===== config.mk =====
export PLATFORM = ihp-sg13g2
export DESIGN_NAME = vga_timing_gen
export DESIGN_NICKNAME = d
export VERILOG_FILES = /design/src/rtl/vga_timing_gen.sv
export SDC_FILE = /design/constraint.sdc
export NUM_CORES = 1
export LEC_CHECK = 0
export ABC_CLOCK_PERIOD_IN_PS = 1550
export BUFFER_PORTS_ARGS = -buffer_cell sg13g2_buf_2
export CAP_MARGIN = 20
export CORE_AREA = 20 20 95 98
export CTS_CLUSTER_SIZE = 6
export DETAILED_ROUTE_END_ITERATION = 10
export DIE_AREA = 0 0 115 118
export PLACE_DENSITY_LB_ADDON = 0.15
export SYNTH_ARGS = -nofsm -noshare
export SYNTH_HDL_FRONTEND = slang
export SYNTH_SLANG_ARGS = --single-unit
export TNS_END_PERCENT = 1

===== constraint.sdc =====
create_clock -name clk -period 1.55 [get_ports clk]
set_input_delay 0.31 -clock clk [delete_from_list [all_inputs] [get_ports clk]]
set_output_delay 0.31 -clock clk [all_outputs]
set_load 0.03 [all_outputs]

===== src/rtl/vga_timing_gen.sv =====
// rtl/vga_timing_gen.sv - VGA raster timing generator with pixel-clock enable
// Produces the scan address plus delayed sync/active so they align with downstream colour data.
module vga_timing_gen #(
  parameter int CLK_DIV    = 4,
  parameter int H_ACTIVE   = 640,
  parameter int H_FP       = 16,
  parameter int H_SYNC     = 96,
  parameter int H_BP       = 48,
  parameter int V_ACTIVE   = 480,
  parameter int V_FP       = 10,
  parameter int V_SYNC     = 2,
  parameter int V_BP       = 33,
  parameter bit SYNC_POL   = 1'b0,
  parameter int SYNC_DELAY = 1
) (
  input  logic        clk,
  input  logic        rst,
  output logic        pix_en,
  output logic [19:0] address,
  output logic        h_sync,
  output logic        v_sync,
  output logic        active,
  output logic        line_start,
  output logic        frame_start
);

  localparam int H_TOTAL = H_ACTIVE + H_FP + H_SYNC + H_BP;
  localparam int V_TOTAL = V_ACTIVE + V_FP + V_SYNC + V_BP;
  localparam int DIV_W   = (CLK_DIV > 1) ? $clog2(CLK_DIV) : 1;
  localparam int PD      = (SYNC_DELAY > 0) ? SYNC_DELAY : 1;

  localparam logic [DIV_W-1:0] DIV_LAST = DIV_W'(CLK_DIV - 1);
  localparam logic [9:0] H_LAST  = 10'(H_TOTAL - 1);
  localparam logic [9:0] V_LAST  = 10'(V_TOTAL - 1);
  localparam logic [9:0] H_ACT   = 10'(H_ACTIVE);
  localparam logic [9:0] V_ACT   = 10'(V_ACTIVE);
  localparam logic [9:0] HS_BEG  = 10'(H_ACTIVE + H_FP);
  localparam logic [9:0] HS_END  = 10'(H_ACTIVE + H_FP + H_SYNC);
  localparam logic [9:0] VS_BEG  = 10'(V_ACTIVE + V_FP);
  localparam logic [9:0] VS_END  = 10'(V_ACTIVE + V_FP + V_SYNC);

  logic [DIV_W-1:0] div_cnt_q, div_cnt_d;
  logic [9:0]       hcount_q, hcount_d;
  logic [9:0]       vcount_q, vcount_d;
  logic [3*PD-1:0]  pipe_q, pipe_d;
  logic [2:0]       raw, del;
  logic             tick, h_wrap;

  logic        pix_en_q, line_start_q, frame_start_q;
  logic [19:0] address_q;
  logic        h_sync_q, v_sync_q, active_q;

  always_comb begin
    tick      = (div_cnt_q == DIV_LAST);
    div_cnt_d = tick ? '0 : div_cnt_q + 1'b1;
    h_wrap    = (hcount_q == H_LAST);
    hcount_d  = h_wrap ? 10'd0 : hcount_q + 10'd1;
    vcount_d  = vcount_q;
    if (h_wrap) vcount_d = (vcount_q == V_LAST) ? 10'd0 : vcount_q + 10'd1;
    // Raw terms are taken from the post-tick position so they match the address register.
    raw[2] = (hcount_d >= HS_BEG) && (hcount_d < HS_END);
    raw[1] = (vcount_d >= VS_BEG) && (vcount_d < VS_END);
    raw[0] = (hcount_d < H_ACT) && (vcount_d < V_ACT);
    pipe_d = (3*PD)'({pipe_q, raw});
    del    = (SYNC_DELAY == 0) ? raw : pipe_q[3*PD-1 -: 3];
  end

  always_ff @(posedge clk or negedge rst) begin
    if (!rst) begin
      div_cnt_q     <= '0;
      hcount_q      <= 10'd0;
      vcount_q      <= 10'd0;
      pipe_q        <= '0;
      pix_en_q      <= 1'b0;
      line_start_q  <= 1'b0;
      frame_start_q <= 1'b0;
      address_q     <= 20'd0;
      h_sync_q      <= ~SYNC_POL;
      v_sync_q      <= ~SYNC_POL;
      active_q      <= 1'b0;
    end else begin
      div_cnt_q     <= div_cnt_d;
      pix_en_q      <= tick;
      line_start_q  <= tick && (hcount_d == 10'd0);
      frame_start_q <= tick && (hcount_d == 10'd0) && (vcount_d == 10'd0);
      if (tick) begin
        hcount_q  <= hcount_d;
        vcount_q  <= vcount_d;
        address_q <= {vcount_d, hcount_d};
        pipe_q    <= pipe_d;
        h_sync_q  <= del[2] ? SYNC_POL : ~SYNC_POL;
        v_sync_q  <= del[1] ? SYNC_POL : ~SYNC_POL;
        active_q  <= del[0];
      end
    end
  end

  assign pix_en      = pix_en_q;
  assign address     = address_q;
  assign h_sync      = h_sync_q;
  assign v_sync      = v_sync_q;
  assign active      = active_q;
  assign line_start  = line_start_q;
  assign frame_start = frame_start_q;

endmodule


* Word-level counts from Yosys, hierarchy flattened
Cells that the tools add are included.
** Cells by class
- Multiplexer cells :: 6
- Magnitude comparators :: 6
- Eq/ne operators :: 3
- Reduce and logical (&&, ||, !) cells :: 7
- Add/sub/neg operators :: 3
** Operators with widths (number)
- 2-to-1 mux 10 bit :: 3
- adder 10 x 1 -> 10 bit, second input constant :: 2
- == test 10 bit, second input constant :: 2
- logical NOT 10 bit :: 2
- less-than comparator 10 bit, second input constant :: 2
- less-than comparator 10 x 9 -> 1 bit, second input constant :: 2
- greater-or-equal comparator 10 bit, second input constant :: 1
- greater-or-equal comparator 10 x 9 -> 1 bit, second input constant :: 1
- logical AND 1 bit :: 5
- adder 2 x 1 -> 2 bit, second input constant :: 1
- == test 2 bit, second input constant :: 1
- 2-to-1 mux 1 bit :: 2
- 2-to-1 mux 2 bit :: 1
** Storage, ports and cells
- Register bits after elaboration :: 51
- Output and inout port bits :: 26
- Word-level logic and storage cells :: 36
- Bits of input ports :: 2

* Depth between registers and ports, before layout
Gate-level depths: netlist of run 1.
- Word-level depth :: 5
- Gate-level depth with buffers :: 8
- Depth with buffers taken out :: 6

* Least setup slack after synthesis of run 1
No wires, ideal clock.
- Path kind :: reg2reg
- Start :: register vcount_q[0]
- End :: register frame_start_q (netlist: frame_start)
- Data required time :: 1411 ps
- Setup slack :: 51 ps
- Cell stages (with the launch flop) :: 7
- Buffers on the path :: 0
- Library setup time :: 139 ps
- Clock period less this slack :: 1499 ps
- Arrival :: 1360 ps
- Path through :: dfrbpq_1 and4_1 nand4_1 nor2_2 mux2_1 or4_1 nor4_1
** On the way
- Word-level cells in the longest chain between the ends :: 5
- Elaborated cells on any way between the ends :: 6
- Those cells by class :: 1 x add/sub; 1 x eq/ne; 2 x mux; 2 x reduce/logical
** Ends and longest elaborated chain
- start, declared :: line 44 : logic [9:0] vcount_q, vcount_d;
- start signal, assigned :: line 88 : vcount_q <= vcount_d;
- adder 10 x 1 -> 10 bit / == test 10 bit (equally long branches) :: line 59 : if (h_wrap) vcount_d = (vcount_q == V_LAST) ? 10'd0 : vcount_q + 10'd1;
- 2-to-1 mux 10 bit :: line 59
- 2-to-1 mux 10 bit (*) :: line 59
- logical NOT 10 bit (*) :: line 85 : frame_start_q <= tick && (hcount_d == 10'd0) && (vcount_d == 10'd0);
- logical AND 1 bit (*) :: line 85
- end signal, assigned :: line 85
- end, declared :: line 49 : logic pix_en_q, line_start_q, frame_start_q;
Mark *: on every way between the ends. The rest lies on a longest branch, timed or not.
A chain may end at the register's enable or synchronous reset.

* Final worst setup path of run 1
- Start :: register hcount_q[1]
- End :: register pipe_q[1] (netlist: del[1])
** On the way
- Word-level cells in the longest chain between the ends :: 4
- Elaborated cells on any way between the ends :: 5
- Those cells by class :: 2 x order compare; 1 x eq/ne; 1 x mux; 1 x reduce/logical
** Ends and longest elaborated chain
- start, declared :: line 43 : logic [9:0] hcount_q, hcount_d;
- start signal, assigned :: line 87 : hcount_q <= hcount_d;
- == test 10 bit (*) :: line 56 : h_wrap = (hcount_q == H_LAST);
- 2-to-1 mux 10 bit (*) :: line 59
- greater-or-equal comparator 10 x 9 -> 1 bit / less-than comparator 10 x 9 -> 1 bit (equally long branches) :: line 62 : raw[1] = (vcount_d >= VS_BEG) && (vcount_d < VS_END);
- logical AND 1 bit (*) :: line 62
- end signal, assigned :: line 90 : pipe_q <= pipe_d;
- end, declared :: line 45 : logic [3*PD-1:0] pipe_q, pipe_d;
Marks and branches as above.

==> results of run 1 <==
==> cell usage after synthesis <==
cell      number
or3_2          1
nor3_1         6
or2_1          1
inv_1         10
o21ai_1       12
xor2_1         4
mux2_1         4
xnor2_1       14
and3_2         1
buf_1          2
nand3b_1       2
dfrbpq_1      31
or4_1          2
nor2_2         1
a221oi_1       1
a21oi_1        4
nand2b_1       3
nor4_1         3
buf_2          4
a21o_1         3
and2_1         5
and4_1         4
nand3_1        7
mux2_2         1
nand2_1       17
buf_8          1
nor4_2         2
nand4_1       11
nor3_2         1
nor2_1         9
a22oi_1        2
and3_1         1
==> cells in the final DEF (no fill, tap or decap), drive strengths merged, types with 3 or more instances in the layout <==
cell,Yosys,layout
nand2,17,17
dfrbpq,31,31
and4,4,4
inv,10,11
nor3,7,7
mux2,5,5
o21ai,12,12
nand4,11,11
a21o,3,3
nor4,5,5
buf,7,59
nor2,10,10
xor2,4,4
xnor2,14,14
nand3,7,7
a21oi,4,4
and2,5,5
nand2b,3,3
==> where the power goes <==
part	switching (uW)	internal, uW	total, uW
sequential	0	1060	1060
combinational	10.3	2.20	12.6
clock	184	214	397
==> state kept, by name, summed over array words and instances, names as in the netlist <==
signal       flops
frame_start      1
address          1
del              3
h_sync           1
div_cnt_q        2
hcount_q         9
active           1
v_sync           1
pix_en           1
vcount_q        10
line_start       1
==> routing by layer <==
layer   global-route usage, %  wire length, um  up-vias  part of all wire, %
Metal1                      -                -      729                    -
Metal2                   14.3             2730      603                   52
Metal3                   10.0             2450       18                   46
Metal4                      0              105        0                  2.0
Metal5                      0                0        -                    0
==> layout make-up <==
type | instances | area, sq um | share of cell area (%)
Clock buffer | 9 | 131 | 3.77
Sequential cell | 31 | 1520 | 43.8
Timing Repair Buffer | 50 | 415 | 12.0
Inverter | 10 | 54.4 | 1.57
Clock inverter | 1 | 5.44 | 0.157
Multi-Input combinational cell | 122 | 1340 | 38.7
==> cell families (layout without fill, tap and decap cells) <==
family / Yosys count / count (layout) / share of synthesized area, %
buffers and inverters: 17 / 70 / 4.32
AND/OR/NAND/NOR: 77 / 77 / 25.6
XOR/XNOR: 18 / 18 / 8.75
multiplexers: 5 / 5 / 3.10
flip-flops: 31 / 31 / 50.9
AO/OA/AOI/OAI: 22 / 22 / 7.35
==> critical path: stages, from the launching register on <==
cell      delay [ns]
dfrbpq_1        0.23
and4_2          0.26
and4_1          0.27
nand2_1         0.10
a221oi_1        0.22
nor4_1          0.10
a21o_1          0.12
==> through the flow <==
stage                     cells  hold WS (ns)  instance area [sq um]  setup WS, ns
after global routing        223         0.289                   3460        0.0194
final                       223         0.264                   3460         0.138
after floorplan             170         0.246                   2980        0.0514
after CTS                   221         0.270                   3450        0.0976
after detailed placement    211         0.260                   3310         0.121
after global placement      211         0.256                   3310         0.175
==> worst min-delay path by stage <==
stage                       from      endpoint  cells past startpoint
floorplan           div_cnt_q[0]  div_cnt_q[0]                      1
global placement    div_cnt_q[0]  div_cnt_q[0]                      1
detailed placement  div_cnt_q[0]  div_cnt_q[0]                      1
CTS                 div_cnt_q[0]  div_cnt_q[0]                      1
global route        div_cnt_q[0]  div_cnt_q[0]                      1
finish              div_cnt_q[0]  div_cnt_q[0]                      1
==> repair_timing <==
action | CTS | global route
setup buffers | 0 | 2
hold buffers | 0 | 0
endpoints found under the setup margin | 0 | 3
gates resized for setup | 0 | 1
==> reports/summary.json, run 1 <==
{
  "regToRegEndpoint": "del[1]",
  "number_of_antenna_violations_at_the_first_check_in_global_routing": 0,
  "design_power_total_uw": 1470,
  "irDropWorstVdd_mv": 2.82,
  "yosys_warnings": 1,
  "area_delta_synth_final_pct": 16.0,
  "final-max-slew-violation-count": 0,
  "critPathLaunchType": "flip-flop",
  "minimum_clock_period_after_layout_ns": 1.41,
  "status": "complete, no violations",
  "cts_inserted_buffers": 9,
  "n_tap_cell": 0,
  "detail_route.wirelength_um": 5290,
  "fmax_mhz": 708,
  "fill_cells": 265,
  "syn-cell-area_sq_um": 2980,
  "cts.reportedPaths.clkPinSlew_ns": 0.04,
  "worstPathRequired_ns": 1.66,
  "cts_tree": "done",
  "synth_nets": 172,
  "worst_pin_slew_ns": 0.292,
  "rsz0062_at_grt": "no",
  "diodes": 0,
  "post_synthesis_cells": 170,
  "synthDominantCellAreaShare_pct": 50.9,
  "grt_pass1_vias": 1463,
  "final_min_period_over_clock_period_pct": 91.1,
  "critical_path_peak_fanout": 8,
  "yosysUniqueCellTypes": 32,
  "clock-skew-final_ns": 0.00383,
  "finalSetupViolations": 0,
  "worstSkewPairLatency_ns": 0.22,
  "core_sq_um": 5340,
  "pin_count_of_the_biggest_net_entering_global_routing": 9,
  "port_buffers": 27,
  "cellLeakagePower_uw": 0.135,
  "overall_die_area_sq_um": 13600,
  "syn-mean-instance-area_sq_um": 17.6,
  "dieHeight_um": 118,
  "cts-htree-levels": 3,
  "timing.critical_path.to_type": "flip-flop",
  "drcViolationCount": 0,
  "cts.sink_count": 31,
  "worst_hold_path_type": "flip-flop to flip-flop",
  "max-slew-margin-rel_pct": 88.4,
  "dr_wl_cell_um": 23.7,
  "worstRegToRegCells": 6,
  "top_level_ports": 28,
  "netlist_top_cells_area": "dfrbpq_1 (51%), xnor2_1 (6.8%), nand2_1 (4.1%), nand4_1 (4.0%), o21ai_1 (3.6%)",
  "dieWidth_um": 115,
  "drt_iter0_markers": 65,
  "grt_pass1_wl_um": 8830,
  "drv_cap": 0,
  "cts_buffer_depth": 2,
  "cp-endpoint": "del[1]",
  "finish.net_count": 226,
  "first_pass_iters": 4,
  "post_route_cells_drive_above_1_share_pct": 20.6,
  "arrival_ns": 1.52,
  "pd_cells_nw_per_um2": 425,
  "rows": 19,
  "num_vias": 1350,
  "route.detailed.vias_per_inst": 6.05,
  "reg2reg_slack_ns": 0.14,
  "fanout_violations": 0,
  "clock_tree.root_cell": "buf_4",
  "synth.ff_latch_count": 31,
  "register_area_share_after_synthesis_pct": 50.9,
  "tns_ns": 0,
  "detail-route-antenna-nets": 0,
  "global_route.usage.total_pct": 5.98,
  "fin_util_pct": 64.8,
  "critPathKind": "flip-flop to flip-flop",
  "finalHoldViolCount": 0,
  "floorplan.initialDensity_pct": 55.9,
  "critical_path.reg2reg.startpoint": "hcount_q[1]",
  "crit_start": "hcount_q[1]",
  "routabilityCongestion": 0.510,
  "place.detailed.hpwl_um": 4110,
  "globalRoute.totalOverflow": 0,
  "synth.largest_area_cell": "dfrbpq_1"
}
Power figures use the tool's default switching activity.
==> inputs of run 2 (changes only) <==
--- a/config.mk
+++ b/config.mk
@@ -5,13 +5,13 @@
 export SDC_FILE = /design/constraint.sdc
 export NUM_CORES = 1
 export LEC_CHECK = 0
-export ABC_CLOCK_PERIOD_IN_PS = 1550
+export ABC_CLOCK_PERIOD_IN_PS = 1500
 export BUFFER_PORTS_ARGS = -buffer_cell sg13g2_buf_2
 export CAP_MARGIN = 20
-export CORE_AREA = 20 20 95 98
+export CORE_AREA = 18 18 112 115
 export CTS_CLUSTER_SIZE = 6
 export DETAILED_ROUTE_END_ITERATION = 10
-export DIE_AREA = 0 0 115 118
+export DIE_AREA = 0 0 130 133
 export PLACE_DENSITY_LB_ADDON = 0.15
 export SYNTH_ARGS = -nofsm -noshare
 export SYNTH_HDL_FRONTEND = slang
==> constraint.sdc (replaced) <==
create_clock -name clk -period 1.5 [get_ports clk]
set_input_delay 0.3 -clock clk [delete_from_list [all_inputs] [get_ports clk]]
set_output_delay 0.3 -clock clk [all_outputs]
set_load 0.03 [all_outputs]
==> reports/summary.json, run 2 (synthesis gave the netlist of run 1 again) <==
{
  "regToRegEndpoint": {"value": "frame_start", "change": "was del[1]"},
  "critPathLaunchType": {"value": "flip-flop", "change": "unchanged"},
  "max-slew-margin-rel": {"value": 88.8, "unit": "%", "change": "was 88.4%"},
  "final-max-slew-violation-count": {"value": 0, "change": "unchanged"},
  "worstPathRequired": {"value": 1.58, "unit": "ns", "change": "was 1.66 ns"},
  "crit_cells": {"value": 6, "change": "unchanged"},
  "floorplan.initialDensity": {"value": 33.7, "unit": "%", "change": "was 55.9%"},
  "critical_path.top_delay_family": {"value": "simple AND/OR/NAND/NOR gates", "change": "unchanged"},
  "core": {"value": 8850, "unit": "sq um", "change": "was 5340 sq um"},
  "cts.reportedPaths.clkPinSlew": {"value": 0.04, "unit": "ns", "change": "about the same"},
  "minimum_clock_period_after_layout": {"value": 1.37, "unit": "ns", "change": "was 1.41 ns"},
  "critPathKind": {"value": "flip-flop to flip-flop", "change": "unchanged"},
  "route.detailed.vias_per_inst": {"value": 6.12, "change": "was 6.05"},
  "clock-skew-final": {"value": 0.00483, "unit": "ns", "change": "was 0.00383 ns"},
  "cts_tree": {"value": "done", "change": "unchanged"},
  "dieWidth": {"value": 130, "unit": "um", "change": "was 115 um"},
  "dr_wl_cell": {"value": 25.1, "unit": "um", "change": "was 23.7 um"},
  "diodes": {"value": 0, "change": "unchanged"},
  "number_of_antenna_violations_at_the_first_check_in_global_routing": {"value": 0, "change": "unchanged"},
  "worst_hold_path_type": {"value": "flip-flop to flip-flop", "change": "unchanged"},
  "final_min_period_over_clock_period": {"value": 91.5, "unit": "%", "change": "was 91.1%"},
  "worstSkewPairLatency": {"value": 0.23, "unit": "ns", "change": "was 0.22 ns"},
  "n_tap_cell": {"value": 0, "change": "unchanged"},
  "cts_inserted_buffers": {"value": 9, "change": "unchanged"},
  "crit_buf_inv": {"value": 0, "change": "unchanged"},
  "status": {"value": "complete, no violations", "change": "unchanged"},
  "rsz0062_at_grt": {"value": "yes", "change": "was no"},
  "num_vias": {"value": 1433, "change": "was 1350"},
  "finish.net_count": {"value": 237, "change": "was 226"},
  "cts.sink_count": {"value": 31, "change": "unchanged"},
  "finalSetupViolations": {"value": 0, "change": "unchanged"},
  "fin_util": {"value": 40.0, "unit": "%", "change": "was 64.8%"},
  "cts_buffer_depth": {"value": 2, "change": "unchanged"},
  "timing.critical_path.to_type": {"value": "flip-flop", "change": "unchanged"},
  "finalHoldViolCount": {"value": 0, "change": "unchanged"},
  "area_delta_synth_final": {"value": 18.7, "unit": "%", "change": "was 16.0%"},
  "drcViolationCount": {"value": 0, "change": "unchanged"},
  "irDropWorstVdd": {"value": 4.83, "unit": "mV", "change": "was 2.82 mV"},
  "global_route.usage.total": {"value": 5.03, "unit": "%", "change": "was 5.98%"},
  "fanout_violations": {"value": 0, "change": "unchanged"},
  "clock_tree.root_cell": {"value": "buf_4", "change": "unchanged"},
  "rows": {"value": 25, "change": "was 19"},
  "cpMaxStageDelayCell": {"value": "and4_2", "change": "was and4_1"},
  "globalRoute.totalOverflow": {"value": 0, "change": "unchanged"},
  "placed_area": {"value": 3360, "unit": "sq um", "change": "was 3310 sq um"},
  "arrival": {"value": 1.45, "unit": "ns", "change": "was 1.52 ns"},
  "grt_pass1_wl": {"value": 9270, "unit": "um", "change": "was 8830 um"},
  "critical_path.reg2reg.startpoint": {"value": "hcount_q[3]", "change": "was hcount_q[1]"},
  "largest_register_ffs": {"value": 10, "change": "unchanged"},
  "pin_count_of_the_biggest_net_entering_global_routing": {"value": 9, "change": "unchanged"},
  "finish.instance_area": {"value": 3540, "unit": "sq um", "change": "was 3460 sq um"},
  "cts-htree-levels": {"value": 3, "change": "unchanged"},
  "place.detailed.hpwl": {"value": 4540, "unit": "um", "change": "was 4110 um"},
  "cp-endpoint": {"value": "frame_start", "change": "was del[1]"},
  "top_level_ports": {"value": 28, "change": "unchanged"},
  "critical_path_peak_fanout": {"value": 8, "change": "unchanged"},
  "drv_cap": {"value": 0, "change": "unchanged"},
  "reg2reg_slack": {"value": 0.13, "unit": "ns", "change": "was 0.14 ns"},
  "pd_cells": {"value": 432, "unit": "nW/um^2", "change": "was 425 nW/um^2"},
  "worstRegToRegCells": {"value": 6, "change": "unchanged"},
  "layout.cells.most_common": {"value": "buf_1", "change": "was dfrbpq_1"},
  "routabilityCongestion": {"value": 0.475, "change": "was 0.510"},
  "cellLeakagePower": {"value": 0.343, "unit": "uW", "change": "was 0.135 uW"},
  "detail_route.wirelength": {"value": 5870, "unit": "um", "change": "was 5290 um"},
  "detail-route-antenna-nets": {"value": 0, "change": "unchanged"},
  "fmax": {"value": 728, "unit": "MHz", "change": "was 708 MHz"},
  "post_route_cells_drive_above_1_share": {"value": 19.2, "unit": "%", "change": "was 20.6%"},
  "critical_path.max_stage_delay": {"value": 0.26, "unit": "ns", "change": "was 0.27 ns"},
  "crit_start": {"value": "hcount_q[3]", "change": "was hcount_q[1]"},
  "dieHeight": {"value": 133, "unit": "um", "change": "was 118 um"},
  "postCtsHoldBufs": {"value": 0, "change": "unchanged"},
  "overall_die_area": {"value": 17300, "unit": "sq um", "change": "was 13600 sq um"},
  "worst_pin_slew": {"value": 0.281, "unit": "ns", "change": "was 0.292 ns"},
  "commonest_cells_after_routing_fill_and_taps_aside": {"value": "buf_1 (33), dfrbpq_1 (31), buf_2 (28)", "change": "was dfrbpq_1 (31), buf_2 (29), buf_1 (21)"},
  "grt_pass1_vias": {"value": 1459, "change": "was 1463"},
  "port_buffers": {"value": 27, "change": "unchanged"},
  "top_register": {"value": "vcount_q", "change": "unchanged"},
  "drt_iter0_markers": {"value": 128, "change": "was 65"},
  "first_pass_iters": {"value": 4, "change": "unchanged"},
  "worstPathCellList": {"value": "and4_2, nand4_1, nor2_2, mux2_1, or4_1, nor4_1", "change": "was and4_2, and4_1, nand2_1, a221oi_1, nor4_1, a21o_1"}
}
## run 2: cell count changes in the layout (fill, tap and decap cells not counted)
cell	delta
buf_1	+12
buf_2	-1
## run 2: cell type report
cell class / instances / area (sq um)
fillers: 581 / 5300
flip-flops and latches: 31 / 1520
multi-input cells: 122 / 1340
repair buffers: 61 / 494
clock buffers: 9 / 131
inverters: 10 / 54.4
clock inverters: 1 / 5.44
## run 2: where the power goes
part / total (uW) / switching [uW] / internal [uW]
Combinational: 14.5 / 11.8 / 2.67
Sequential: 1100 / 0 / 1100
Clock: 417 / 196 / 221
## run 2: stage by stage
step | TNS [ns] | hold WS, ns | setup slack, ns | total power, uW | instances
after floorplan | 0 | 0.246 | 0.00142 | 1110 | 170
after global placement | 0 | 0.256 | 0.125 | 1120 | 218
after detailed placement | 0 | 0.262 | 0.0889 | 1120 | 218
after CTS | 0 | 0.272 | 0.0839 | 1550 | 228
after global routing | -0.0000762 | 0.283 | -0.0000762 | 1580 | 234
final | 0 | 0.268 | 0.127 | 1530 | 234
## run 2: worst min path at each step
stage               cells past startpoint           end         start
floorplan                               1  div_cnt_q[0]  div_cnt_q[0]
global placement                        1  div_cnt_q[0]  div_cnt_q[0]
detailed placement                      1  div_cnt_q[0]  div_cnt_q[0]
CTS                                     1  div_cnt_q[0]  div_cnt_q[0]
global route                            1  div_cnt_q[0]  div_cnt_q[0]
finish                                  1  div_cnt_q[0]  div_cnt_q[0]
## run 2: layer usage
metal	vias to the layer above	track usage, %	wire length [um]
Metal3	14	7.70	2720
Metal5	-	0	0
Metal2	667	13.1	3050
Metal1	752	-	-
Metal4	0	0.0556	97
## run 2: timing repair
item	CTS	global route
endpoints found under the setup margin	0	2
resized for setup	0	1
setup buffers	0	6
==> inputs of run 3 (changes only) <==
--- a/config.mk
+++ b/config.mk
@@ -12,7 +12,9 @@
 export CTS_CLUSTER_SIZE = 6
 export DETAILED_ROUTE_END_ITERATION = 10
 export DIE_AREA = 0 0 130 133
+export GPL_TIMING_DRIVEN = 0
 export PLACE_DENSITY_LB_ADDON = 0.15
+export REMOVE_ABC_BUFFERS = 1
 export SYNTH_ARGS = -nofsm -noshare
 export SYNTH_HDL_FRONTEND = slang
 export SYNTH_SLANG_ARGS = --single-unit
==> reports/summary.json, run 3 (synthesis gave the netlist of run 1 again) <==
{
  "cts-htree-levels": {"value": 3, "change": "unchanged"},
  "irDropWorstVdd": {"value": 3.63, "unit": "mV", "change": "was 4.83 mV"},
  "finalHoldViolCount": {"value": 0, "change": "unchanged"},
  "detail_route.wirelength": {"value": 6020, "unit": "um", "change": "was 5870 um"},
  "postLayoutSetupSlackWorst": {"value": 0.0706, "unit": "ns", "change": "was 0.127 ns"},
  "post-place-ws": {"value": -0.275, "unit": "ns", "change": "was 0.0889 ns"},
  "arrival": {"value": 1.54, "unit": "ns", "change": "was 1.45 ns"},
  "hold_slack": {"value": 0.275, "unit": "ns", "change": "was 0.268 ns"},
  "grt_pass1_wl": {"value": 9450, "unit": "um", "change": "was 9270 um"},
  "grt_pass1_vias": {"value": 1457, "change": "was 1459"},
  "finish.instance_area": {"value": 3620, "unit": "sq um", "change": "was 3540 sq um"},
  "overall_die_area": {"value": 17300, "unit": "sq um", "change": "unchanged"},
  "fill_cells": {"value": 565, "change": "was 581"},
  "placed_area": {"value": 3260, "unit": "sq um", "change": "was 3360 sq um"},
  "num_vias": {"value": 1436, "change": "was 1433"},
  "worstSkewPairLatency": {"value": 0.23, "unit": "ns", "change": "about the same"},
  "worst_pin_slew": {"value": 0.297, "unit": "ns", "change": "was 0.281 ns"},
  "fanout_violations": {"value": 0, "change": "unchanged"},
  "topRoutingLayerUsed": {"value": "Metal4", "change": "unchanged"},
  "global_route.usage.total": {"value": 5.07, "unit": "%", "change": "was 5.03%"},
  "globalRoute.totalOverflow": {"value": 0, "change": "unchanged"},
  "routabilityCongestion": {"value": 0.483, "change": "was 0.475"},
  "core": {"value": 8850, "unit": "sq um", "change": "unchanged"},
  "route.layer.metal2.wl": {"value": 3080, "unit": "um", "change": "was 3050 um"},
  "fmax": {"value": 700, "unit": "MHz", "change": "was 728 MHz"},
  "cts_buffer_depth": {"value": 2, "change": "unchanged"},
  "critPathLaunchType": {"value": "flip-flop", "change": "unchanged"},
  "detail-route-antenna-nets": {"value": 0, "change": "unchanged"},
  "final_min_period_over_clock_period": {"value": 95.3, "unit": "%", "change": "was 91.5%"},
  "critical_path_peak_fanout": {"value": 8, "change": "unchanged"},
  "commonest_cells_after_routing_fill_and_taps_aside": {"value": "buf_2 (31), dfrbpq_1 (22), buf_1 (20)", "change": "was buf_1 (33), dfrbpq_1 (31), buf_2 (28)"},
  "cellLeakagePower": {"value": 0.340, "unit": "uW", "change": "was 0.343 uW"},
  "finalSetupViolations": {"value": 0, "change": "unchanged"},
  "status": {"value": "complete, no violations", "change": "unchanged"},
  "first_pass_iters": {"value": 4, "change": "unchanged"},
  "largest_register_ffs": {"value": 10, "change": "unchanged"},
  "cpMaxStageDelayCell": {"value": "dfrbpq_2", "change": "was and4_2"},
  "cts.sink_count": {"value": 31, "change": "unchanged"},
  "critical_path.max_stage_delay": {"value": 0.19, "unit": "ns", "change": "was 0.26 ns"},
  "worstPathCellList": {"value": "buf_4, nor3_2, buf_1, nand4_1, buf_2, nor3_1, a221oi_1, nor4_1, a21o_1", "change": "was and4_2, nand4_1, nor2_2, mux2_1, or4_1, nor4_1"},
  "place.detailed.hpwl": {"value": 4240, "unit": "um", "change": "was 4540 um"},
  "area_delta_synth_final": {"value": 21.3, "unit": "%", "change": "was 18.7%"},
  "rsz0062_at_grt": {"value": "yes", "change": "unchanged"},
  "n_tap_cell": {"value": 0, "change": "unchanged"},
  "drt_iter0_markers": {"value": 44, "change": "was 128"},
  "placed_cells_incl_taps": {"value": 204, "change": "was 218"},
  "max-slew-margin-rel": {"value": 88.1, "unit": "%", "change": "was 88.8%"},
  "worstPathRequired": {"value": 1.61, "unit": "ns", "change": "was 1.58 ns"},
  "top_register": {"value": "vcount_q", "change": "unchanged"},
  "instances_no_fill": {"value": 229, "change": "was 234"},
  "number_of_antenna_violations_at_the_first_check_in_global_routing": {"value": 0, "change": "unchanged"},
  "cts_tree": {"value": "done", "change": "unchanged"},
  "timing.critical_path.to_type": {"value": "flip-flop", "change": "unchanged"},
  "pin_count_of_the_biggest_net_entering_global_routing": {"value": 9, "change": "unchanged"},
  "pd_cells": {"value": 423, "unit": "nW/um^2", "change": "was 432 nW/um^2"},
  "port_buffers": {"value": 27, "change": "unchanged"},
  "clock_tree.root_cell": {"value": "buf_4", "change": "unchanged"},
  "clock-skew-final": {"value": 0.00693, "unit": "ns", "change": "was 0.00483 ns"},
  "rows": {"value": 25, "change": "unchanged"},
  "drv_cap": {"value": 0, "change": "unchanged"},
  "post_route_cells_drive_above_1_share": {"value": 29.7, "unit": "%", "change": "was 19.2%"},
  "drcViolationCount": {"value": 0, "change": "unchanged"},
  "postCtsHoldBufs": {"value": 0, "change": "unchanged"},
  "dieWidth": {"value": 130, "unit": "um", "change": "unchanged"},
  "dr_wl_cell": {"value": 26.3, "unit": "um", "change": "was 25.1 um"},
  "cts_inserted_buffers": {"value": 9, "change": "unchanged"},
  "top_level_ports": {"value": 28, "change": "unchanged"},
  "metal3_wirelength": {"value": 2750, "unit": "um", "change": "was 2720 um"},
  "worst_hold_path_type": {"value": "flip-flop to flip-flop", "change": "unchanged"},
  "minimum_clock_period_after_layout": {"value": 1.43, "unit": "ns", "change": "was 1.37 ns"},
  "critPathKind": {"value": "flip-flop to flip-flop", "change": "unchanged"},
  "dieHeight": {"value": 133, "unit": "um", "change": "unchanged"},
  "diodes": {"value": 0, "change": "unchanged"},
  "finish.net_count": {"value": 232, "change": "was 237"},
  "route.detailed.vias_per_inst": {"value": 6.27, "change": "was 6.12"},
  "route.metal4.wl": {"value": 193, "unit": "um", "change": "was 97 um"},
  "floorplan.initialDensity": {"value": 33.7, "unit": "%", "change": "unchanged"},
  "final-max-slew-violation-count": {"value": 0, "change": "unchanged"},
  "cts.reportedPaths.clkPinSlew": {"value": 0.04, "unit": "ns", "change": "about the same"},
  "layout.cells.most_common": {"value": "buf_2", "change": "was buf_1"}
}
[run 3: power by group]
group	switching [uW]	total, uW	internal [uW]
sequential	0	1100	1100
combinational	12.2	14.8	2.61
clock	196	417	221
[run 3: worst paths after layout]
kind	startpoint	endpoint	slack, ns	depth (start not counted)
min reg2reg	div_cnt_q[0]	div_cnt_q[0]	0.27	1
max in group asynchronous	rst	v_sync	0.50	4
min in group asynchronous	rst	vcount_q[3]	0.42	2
max	hcount_q[5]	del[1]	0.07	9
max reg2reg	hcount_q[5]	del[1]	0.07	9
min	div_cnt_q[0]	div_cnt_q[0]	0.27	1
[run 3: layer usage]
| metal | up-vias | GRT usage, % |
|---|---|---|
| Metal5 | - | 0 |
| Metal1 | 751 | - |
| Metal3 | 37 | 8.15 |
| Metal4 | 0 | 0.111 |
| Metal2 | 648 | 12.7 |
[run 3: through the flow]
stage / utilization (%) / TNS (ns) / total power (uW)
global placement: 35.7 / -0.295 / 1120
floorplan: - / -0.00189 / 1110
global route: 40.9 / -0.0722 / 1580
detailed placement: 36.8 / -0.406 / 1130
finish: 40.9 / 0 / 1530
CTS: 39.1 / -0.00558 / 1540
[run 3: timing repair]
action,in CTS,in global routing
hold endpoints to repair,0,0
setup buffers,4,12
resized for setup,9,22
endpoints found under the setup margin,8,9
pin swaps,2,10
cloned,0,0
[run 3: final cells by class]
class,instances,area (sq um),share of cell area [%]
Sequential cell,31,1530,42.4
Multi-Input combinational cell,122,1370,37.8
Timing Repair Buffer,56,526,14.5
Clock buffer,9,131,3.61
Inverter,10,56.2,1.55
Clock inverter,1,5.44,0.150
[run 3: critical path: cells and delay by family, from the launching register on]
kind,cells,cell delay [ns]
flip-flops,1,0.19
AND/OR/NAND/NOR,4,0.58
buffers and inverters,3,0.33
AO/OA/AOI/OAI,2,0.21
